### src/rtl/cd_global_resp_distributor_pkg.sv
// cd_global_resp_distributor_pkg: header field layout and GLOBAL requester coordinate defaults
package cd_global_resp_distributor_pkg;
  localparam int NI = 4;
  localparam int NO = 8;
  localparam int DEF_DATA_W = 64;
  localparam int DEF_HXO = 55;
  localparam int DEF_HXW = 4;
  localparam int DEF_HYO = 51;
  localparam int DEF_HYW = 4;
  localparam int DEF_RX [NO] = '{0, 1, 2, 3, 0, 1, 2, 3};
  localparam int DEF_RY [NO] = '{1, 1, 1, 1, 2, 2, 2, 2};
endpackage

### src/rtl/cd_rr_arb4.sv
// cd_rr_arb4: 4-way round-robin grant search starting at ptr; pointer state lives in the parent
module cd_rr_arb4 (
  input  logic [3:0] req,
  input  logic [1:0] ptr,
  input  logic       en,
  output logic [3:0] gnt,
  output logic [1:0] gnt_idx,
  output logic       any
);
  logic [1:0] c;
  always_comb begin
    gnt_idx = '0;
    any = 1'b0;
    c = '0;
    for (int j = 3; j >= 0; j--) begin
      c = ptr + 2'(j);
      if (en && req[c]) begin
        gnt_idx = c;
        any = 1'b1;
      end
    end
    gnt = any ? 4'b0001 << gnt_idx : 4'b0000;
  end
endmodule

### src/rtl/cd_global_resp_distributor.sv
// cd_global_resp_distributor: 4 LLC response streams routed by Hx/Hy to 8 requester output registers.
// Define CD_RESP_DROP_CNT_EN to add a saturating drop_cnt of unroutable flits.
module cd_global_resp_distributor
  import cd_global_resp_distributor_pkg::*;
#(
  parameter int DATA_W = DEF_DATA_W,
  parameter int HXO = DEF_HXO,
  parameter int HXW = DEF_HXW,
  parameter int HYO = DEF_HYO,
  parameter int HYW = DEF_HYW,
  parameter int RX0 = DEF_RX[0], parameter int RX1 = DEF_RX[1],
  parameter int RX2 = DEF_RX[2], parameter int RX3 = DEF_RX[3],
  parameter int RX4 = DEF_RX[4], parameter int RX5 = DEF_RX[5],
  parameter int RX6 = DEF_RX[6], parameter int RX7 = DEF_RX[7],
  parameter int RY0 = DEF_RY[0], parameter int RY1 = DEF_RY[1],
  parameter int RY2 = DEF_RY[2], parameter int RY3 = DEF_RY[3],
  parameter int RY4 = DEF_RY[4], parameter int RY5 = DEF_RY[5],
  parameter int RY6 = DEF_RY[6], parameter int RY7 = DEF_RY[7]
) (
  input  logic                 clk,
  input  logic                 reset,
  input  logic [NI-1:0]        in_valid,
  output logic [NI-1:0]        in_ready,
  input  logic [NI*DATA_W-1:0] in_data,
  output logic [NO-1:0]        out_valid,
  input  logic [NO-1:0]        out_ready,
  output logic [NO*DATA_W-1:0] out_data,
  output logic                 err_unroutable
`ifdef CD_RESP_DROP_CNT_EN
  ,
  output logic [7:0]           drop_cnt
`endif
);
  localparam int RXA [NO] = '{RX0, RX1, RX2, RX3, RX4, RX5, RX6, RX7};
  localparam int RYA [NO] = '{RY0, RY1, RY2, RY3, RY4, RY5, RY6, RY7};
  logic [NI-1:0][DATA_W-1:0] din;
  logic [NO-1:0][DATA_W-1:0] dout_q;
  logic [NI-1:0][NO-1:0] match;
  logic [NO-1:0][NI-1:0] req, gnt;
  logic [NO-1:0][1:0] ptr_q, gidx;
  logic [NO-1:0] vld_q, free, any;
  logic [NI-1:0] granted, drop;
  logic err_q;
  assign din = in_data;
  assign out_data = dout_q;
  assign out_valid = vld_q;
  assign err_unroutable = err_q;
  assign free = ~vld_q | out_ready;
  always_comb begin
    match = '0;
    req = '0;
    for (int i = 0; i < NI; i++)
      for (int k = 0; k < NO; k++) begin
        match[i][k] = din[i][HXO-:HXW] == HXW'(RXA[k]) && din[i][HYO-:HYW] == HYW'(RYA[k]);
        req[k][i] = in_valid[i] & match[i][k];
      end
  end
  for (genvar k = 0; k < NO; k++) begin : g_arb
    cd_rr_arb4 u_arb (
      .req(req[k]), .ptr(ptr_q[k]), .en(free[k] & ~reset),
      .gnt(gnt[k]), .gnt_idx(gidx[k]), .any(any[k])
    );
  end
  // Each input matches at most one output, so OR-ing grant columns yields a single accept
  always_comb begin
    granted = '0;
    drop = '0;
    for (int i = 0; i < NI; i++) begin
      for (int k = 0; k < NO; k++) granted[i] = granted[i] | gnt[k][i];
      drop[i] = !reset && in_valid[i] && !(|match[i]);
    end
    in_ready = granted | drop;
  end
  always_ff @(posedge clk) begin
    if (reset) begin
      vld_q <= '0;
      dout_q <= '0;
      ptr_q <= '0;
      err_q <= 1'b0;
    end else begin
      for (int k = 0; k < NO; k++) begin
        if (any[k]) begin
          dout_q[k] <= din[gidx[k]];
          vld_q[k] <= 1'b1;
          ptr_q[k] <= gidx[k] + 2'd1;
        end else if (out_ready[k]) vld_q[k] <= 1'b0;
      end
      err_q <= err_q | (|drop);
    end
  end
`ifdef CD_RESP_DROP_CNT_EN
  logic [7:0] cnt_q;
  logic [8:0] cnt_d;
  assign cnt_d = {1'b0, cnt_q} + 9'($countones(drop));
  assign drop_cnt = cnt_q;
  always_ff @(posedge clk) begin
    if (reset) cnt_q <= '0;
    else cnt_q <= cnt_d[8] ? 8'hFF : cnt_d[7:0];
  end
`endif
endmodule

### config.mk
export PLATFORM = ihp-sg13g2
export DESIGN_NAME = cd_global_resp_distributor
export DESIGN_NICKNAME = d
export VERILOG_FILES = /design/src/rtl/cd_global_resp_distributor_pkg.sv /design/src/rtl/cd_rr_arb4.sv /design/src/rtl/cd_global_resp_distributor.sv
export SDC_FILE = /design/constraint.sdc
export NUM_CORES = 2
export LEC_CHECK = 0
export ABC_AREA = 1
export BUFFER_PORTS_ARGS = -buffer_cell sg13g2_buf_2
export CORE_MARGIN = 20
export CORE_UTILIZATION = 25
export CTS_CLUSTER_DIAMETER = 30
export DETAILED_ROUTE_END_ITERATION = 8
export PLACE_DENSITY = 0.5
export SYNTH_ARGS = -nofsm -noshare
export SYNTH_HDL_FRONTEND = slang
export SYNTH_HIERARCHICAL = 1
export SYNTH_SLANG_ARGS = --single-unit
### constraint.sdc
create_clock -name clk -period 1.7 [get_ports clk]
set_input_delay 0.085 -clock clk [delete_from_list [all_inputs] [get_ports clk]]
set_output_delay 0.085 -clock clk [all_outputs]
set_load 0.005 [all_outputs]
== Yosys cells after proc, flatten, opt, wreduce, memory -nomap -nowiden ==
Index checks and enable logic that the tools add are counted.
W data, S select, Z words.

* Input bits: 270
* Register bits after elaboration: 537

* $lt $le $gt $ge: 40
* Add/subtract/negate cells: 32
* Muxes and demuxes: 168
* Bitwise gates (word level): 73
* Shift-type cells: 8
* Reductions and logical operators: 94
* Eq/ne operators: 20

{| class="wikitable"
|+ Operators by type and width
! kind !! count
|-
| $bmux W64 S2 || 8
|-
| $mux W64 || 8
|-
| $lt A2 B3 Y1 const B || 40
|-
| $mux W1 || 80
|-
| $logic_and A1 B1 Y1 || 72
|-
| $bmux W1 S2 || 32
|-
| $mux W2 || 32
|-
| $eq A4 B2 Y1 const B || 12
|-
| $and A1 B1 Y1 || 40
|-
| $add A2 B1 Y2 const B || 16
|-
| $add A2 B2 Y2 const B || 16
|-
| $eq A4 B1 Y1 const B || 8
|-
| $mux W4 || 8
|-
| $reduce_or A8 Y1 || 4
|-
| $shl A1 B2 Y4 const A || 8
|-
| $or A1 B1 Y1 || 29
|-
| $logic_not A4 Y1 || 4
|-
| $reduce_bool A2 Y1 || 8
|-
| $not A8 Y8 || 1
|-
| $or A8 B8 Y8 || 1
|-
| $logic_not A1 Y1 || 5
|-
| $or A4 B4 Y4 || 1
|-
| $reduce_or A4 Y1 || 1
|-
| $not A1 Y1 || 1
|}

== Logic depth before layout (Yosys ltp) ==
* Depth after elaboration: 20
* Gate-level depth with buffers: 23
* Gate-level depth less buffers: 20

== By module ==
The synthesis kept the hierarchy.

{| class="wikitable"
|+ By module, submodules not included
! module !! cells each !! area an instance (um^2) !! instances !! sequential area each (um^2)
|-
| cd_global_resp_distributor || 5131 || 68782.7 || 1 || 26307.0
|-
| cd_rr_arb4 (g_arb[0].u_arb ...) || 51 || 453.6 || 7 || 0.0
|-
| cd_rr_arb4 (g_arb[7].u_arb) || 61 || 517.1 || 1 || 0.0
|}

== Worst setup path before layout ==
OpenSTA, ideal clock, no wires.

* Path type: input to register
* From: in in_data[243]
* To: reg dout_q, in the netlist out_data[502]
* Path slack: 20 ps
* Cell stages on the path: 23
* Data arrival time: 1555 ps
* Data required time: 1575 ps
* Path through: buf_16 -> nor2_2 -> nand3_1 -> nand2b_2 -> nor2_1 -> inv_1 -> nand2_1 -> nand2_1 -> nand2_1 -> nand2_1 -> nor2b_2 -> nand3_1 -> nand2_1 -> nand2_1 -> nand2_2 -> nand2_2 -> nand2_2 -> buf_2 -> buf_8 -> buf_2 -> a21oi_1 -> a22oi_1 -> a21oi_1

{| class="wikitable"
|+ RTL lines
! item !! line !! RTL
|-
| from (decl) || cd_global_resp_distributor.sv:24 || <nowiki>input logic [NI*DATA_W-1:0] in_data,</nowiki>
|-
| to (signal, indexed assignment) || cd_global_resp_distributor.sv:83 || <nowiki>dout_q[k] <= din[gidx[k]];</nowiki>
|-
| to (decl) || cd_global_resp_distributor.sv:37 || <nowiki>logic [NO-1:0][DATA_W-1:0] dout_q;</nowiki>
|}

==> impl_metrics.toml <==
[status]
status = "finished with violations"
violations = "max-fanout violations, negative setup slack"

[placement]
gp_congestion = 0.610
hpwl_mm = 242
place_inst = 7672
io_buffers = 794
place_ws_ns = -0.786

[die]
die_h_um = 578
start_util_pct = 25.3
ioPinCount = 795
die_w_um = 578
design.die.area_mm2 = 0.335
num_tap_cells = 0
fp-row-count = 141
fp.coreArea_mm2 = 0.287

[job]
maxCapViolations = 0

[timing]
fin_crit_sh_pct = 136
rsz0062_at_grt = "yes"
fin_ws_ns = -0.611
setup_viol = 494
worst_pin_slew_ns = 0.367
finalCriticalPeriod_ns = 2.31
slew_violations = 0
finClkSkew_ns = 0.0841
drv_fanout = 1
finalHoldViolations = 0
relSlewSlack_pct = 85.4
fmax_ghz = 0.433

[clock_network]
htree_num_levels = 5
cts_tree = "done"
cts.clk_slew.worst_paths_ns = 0.02
cts-root-buf = "buf_16"
cts_buffer_depth = 4
clock-sinks = 537
cts_inserted_buffers = 267
clock_latency_ns = 0.50

[logic_synthesis]
syn-instance-count = 5549
synth_area_per_cell_um2 = 13.1
yosysUniqueCellTypes = 29
yosysSeqAreaShare_pct = 36.3
syn-cell-area_mm2 = 0.0725
yosys_warnings = 11
yosys_register_bits = 537

[critical_path]
start_kind = "input port"
critPathMaxFanout = 4
path_class = "in -> out"
critical_path_arrival_ns = 2.23
cp.required_ns = 1.62
end_kind = "primary output"

[detailed_routing]
avgRoutedWirePerCell_um = 36.3
ant_nets = 0
drt-total-wl_mm = 308
route.detailed.drc = 0
drt_iter0_markers = 3502
vias_per_cell = 6.05
via_count = 51400
first_pass_iters = 5

[layout]
num-fill-cells = 17900
fin_cells = 8495
drive_above_1_share_pct = 27.3
area_delta_synth_final_pct = 61.6
num_antenna_cells = 0
ff_latch_area_mm2 = 0.0263
multi_input_comb_area_mm2 = 0.0372
final_nets = 8599

[power_and_ir_drop]
worst_ir_drop_vdd_mv = 49.9
leakagePower_nw = 11700
power_density_mw_per_mm2 = 1080
finalPower_mw = 127

[grt]
grt_pass1_wl_mm = 418
grtUsageTotal_pct = 11.2
grt-ovfl-total = 0
grt_pass1_vias = 48100
antenna_found_initial = 1
grt_start_max_net_pins = 17

[worst_hold_path]
hp-class = "in -> reg"
-- report_power, final --
group	switching (mW)	internal, mW	total (mW)
clock	8.03	24.3	32.4
sequential	2.90	24.6	27.5
combinational	33.5	33.4	66.9
total	44.4	82.3	127
-- Yosys cell counts --
library cell,count,area share [%]
inv_1,233,1.7
a21oi_2,15,0.30
o21ai_1,1024,13
tiehi,1,0.010
nand4_1,2,0.030
nor2_2,16,0.24
buf_16,4,0.25
inv_2,18,0.18
dfrbpq_1,537,36
nand2_1,1167,12
nand2_2,64,0.96
xnor2_1,16,0.32
nand2b_1,24,0.30
a22oi_1,512,7.7
nor2b_2,2,0.035
inv_8,2,0.050
a21oi_1,1098,14
buf_4,142,2.8
nor4_1,8,0.12
nand3_1,83,1.0
nor3_1,7,0.088
buf_2,246,3.1
xor2_1,1,0.020
buf_8,121,3.9
inv_4,14,0.21
nor2_1,75,0.75
nor2b_1,4,0.050
buf_1,104,1.0
nand2b_2,9,0.18
-- through the flow --
| stage | setup TNS (ns) | utilization [%] | area [um2] | hold slack, ns |
|---|---|---|---|---|
| after floorplan | 0 | - | 76400 | 0.237 |
| after global placement | -315.19 | 32.9 | 94300 | 0.303 |
| after detailed placement | -312.00 | 32.9 | 94400 | 0.309 |
| after CTS | -28.87 | 38.9 | 112000 | 0.000901 |
| after global routing | -168.58 | 40.9 | 117000 | 0.00119 |
| final | -68.01 | 40.9 | 117000 | 0.153 |
-- cell families (layout without fill, tap and decap cells) --
group / count (synthesis) / count (layout) / share of synthesized area (%)
AO/OA/AOI/OAI: 2649 / 2649 / 34.5
AND/OR/NAND/NOR: 1461 / 1461 / 15.5
buffers and inverters: 884 / 3294 / 13.3
flip-flops: 537 / 537 / 36.3
XOR/XNOR: 17 / 17 / 0.340
other: 1 / 537 / 0.0100
-- critical path: stages --
cell     delay [ns]
buf_2          0.06
nor2_1         0.13
buf_8          0.12
buf_1          0.08
nand3_1        0.16
nor2_1         0.13
buf_1          0.10
nand2_2        0.06
nand3_1        0.05
nand3_1        0.10
buf_2          0.11
nand2_2        0.03
nand2_2        0.05
nand2_2        0.03
nand2_2        0.05
nand2_2        0.07
buf_2          0.10
buf_1          0.08
a21oi_2        0.06
nor4_2         0.14
buf_2          0.13
nand3_1        0.10
buf_4          0.12
buf_8          0.07
-- path summary, 6_finish.rpt --
check                                               from                    endpoint  slack [ns]  cells after the start
worst min-delay path                        in_data[151]   out_data[23]$_SDFFE_PP0P_        0.15                      5
worst max-delay path                        in_data[183]                 in_ready[3]       -0.61                     24
worst max register to register     ptr_q[8]$_SDFFE_PP0P_  out_data[317]$_SDFFE_PP0P_       -0.29                     17
worst min register to register  out_data[8]$_SDFFE_PP0P_    out_data[8]$_SDFFE_PP0P_        0.31                      2
-- final cells by class --
cell class              count  area share (%)
multi-input cells        4127            31.8
tie cells                 537            3.33
clock buffers             291            10.9
clock inverters           144           0.774
repair buffers           2592            29.3
flip-flops and latches    537            22.5
inverters                 267            1.42
-- timing repair --
action                     4_1_cts  5_1_grt
setup endpoints to repair      508      524
setup buffers                   50      105
pin swaps                       63      180
gates resized for setup        161      364
hold endpoints to repair       417      334
hold buffers                   121      125
-- cells in the final DEF, fill, tap and decap left out, drive strengths merged --
master,synthesis,layout
a21oi,1113,1113
a22oi,512,512
buf,617,2637
dfrbpq,537,537
dlygate4sd3,0,246
inv,267,411
nand2,1231,1231
nand2b,33,33
nand3,83,83
nand4,2,2
nor2,91,91
nor2b,6,6
nor3,7,7
nor4,8,8
o21ai,1024,1024
tiehi,1,537
xnor2,16,16
xor2,1,1
-- metal layers --
layer   GRT usage [%]  routed length, um  up-vias
Metal5         0.0230                320        -
Metal4          0.650              17500       36
Metal3           19.4             145000     2102
Metal2           25.3             145000    24200
Metal1              -                  -    25000
-- sequential cells by signal (all words and copies together), names as in the netlist --
| register | cells |
|---|---|
| ptr_q | 16 |
| err_unroutable | 1 |
| out_valid | 8 |
| out_data | 512 |
Note: power is estimated with default switching activity, not from simulation.
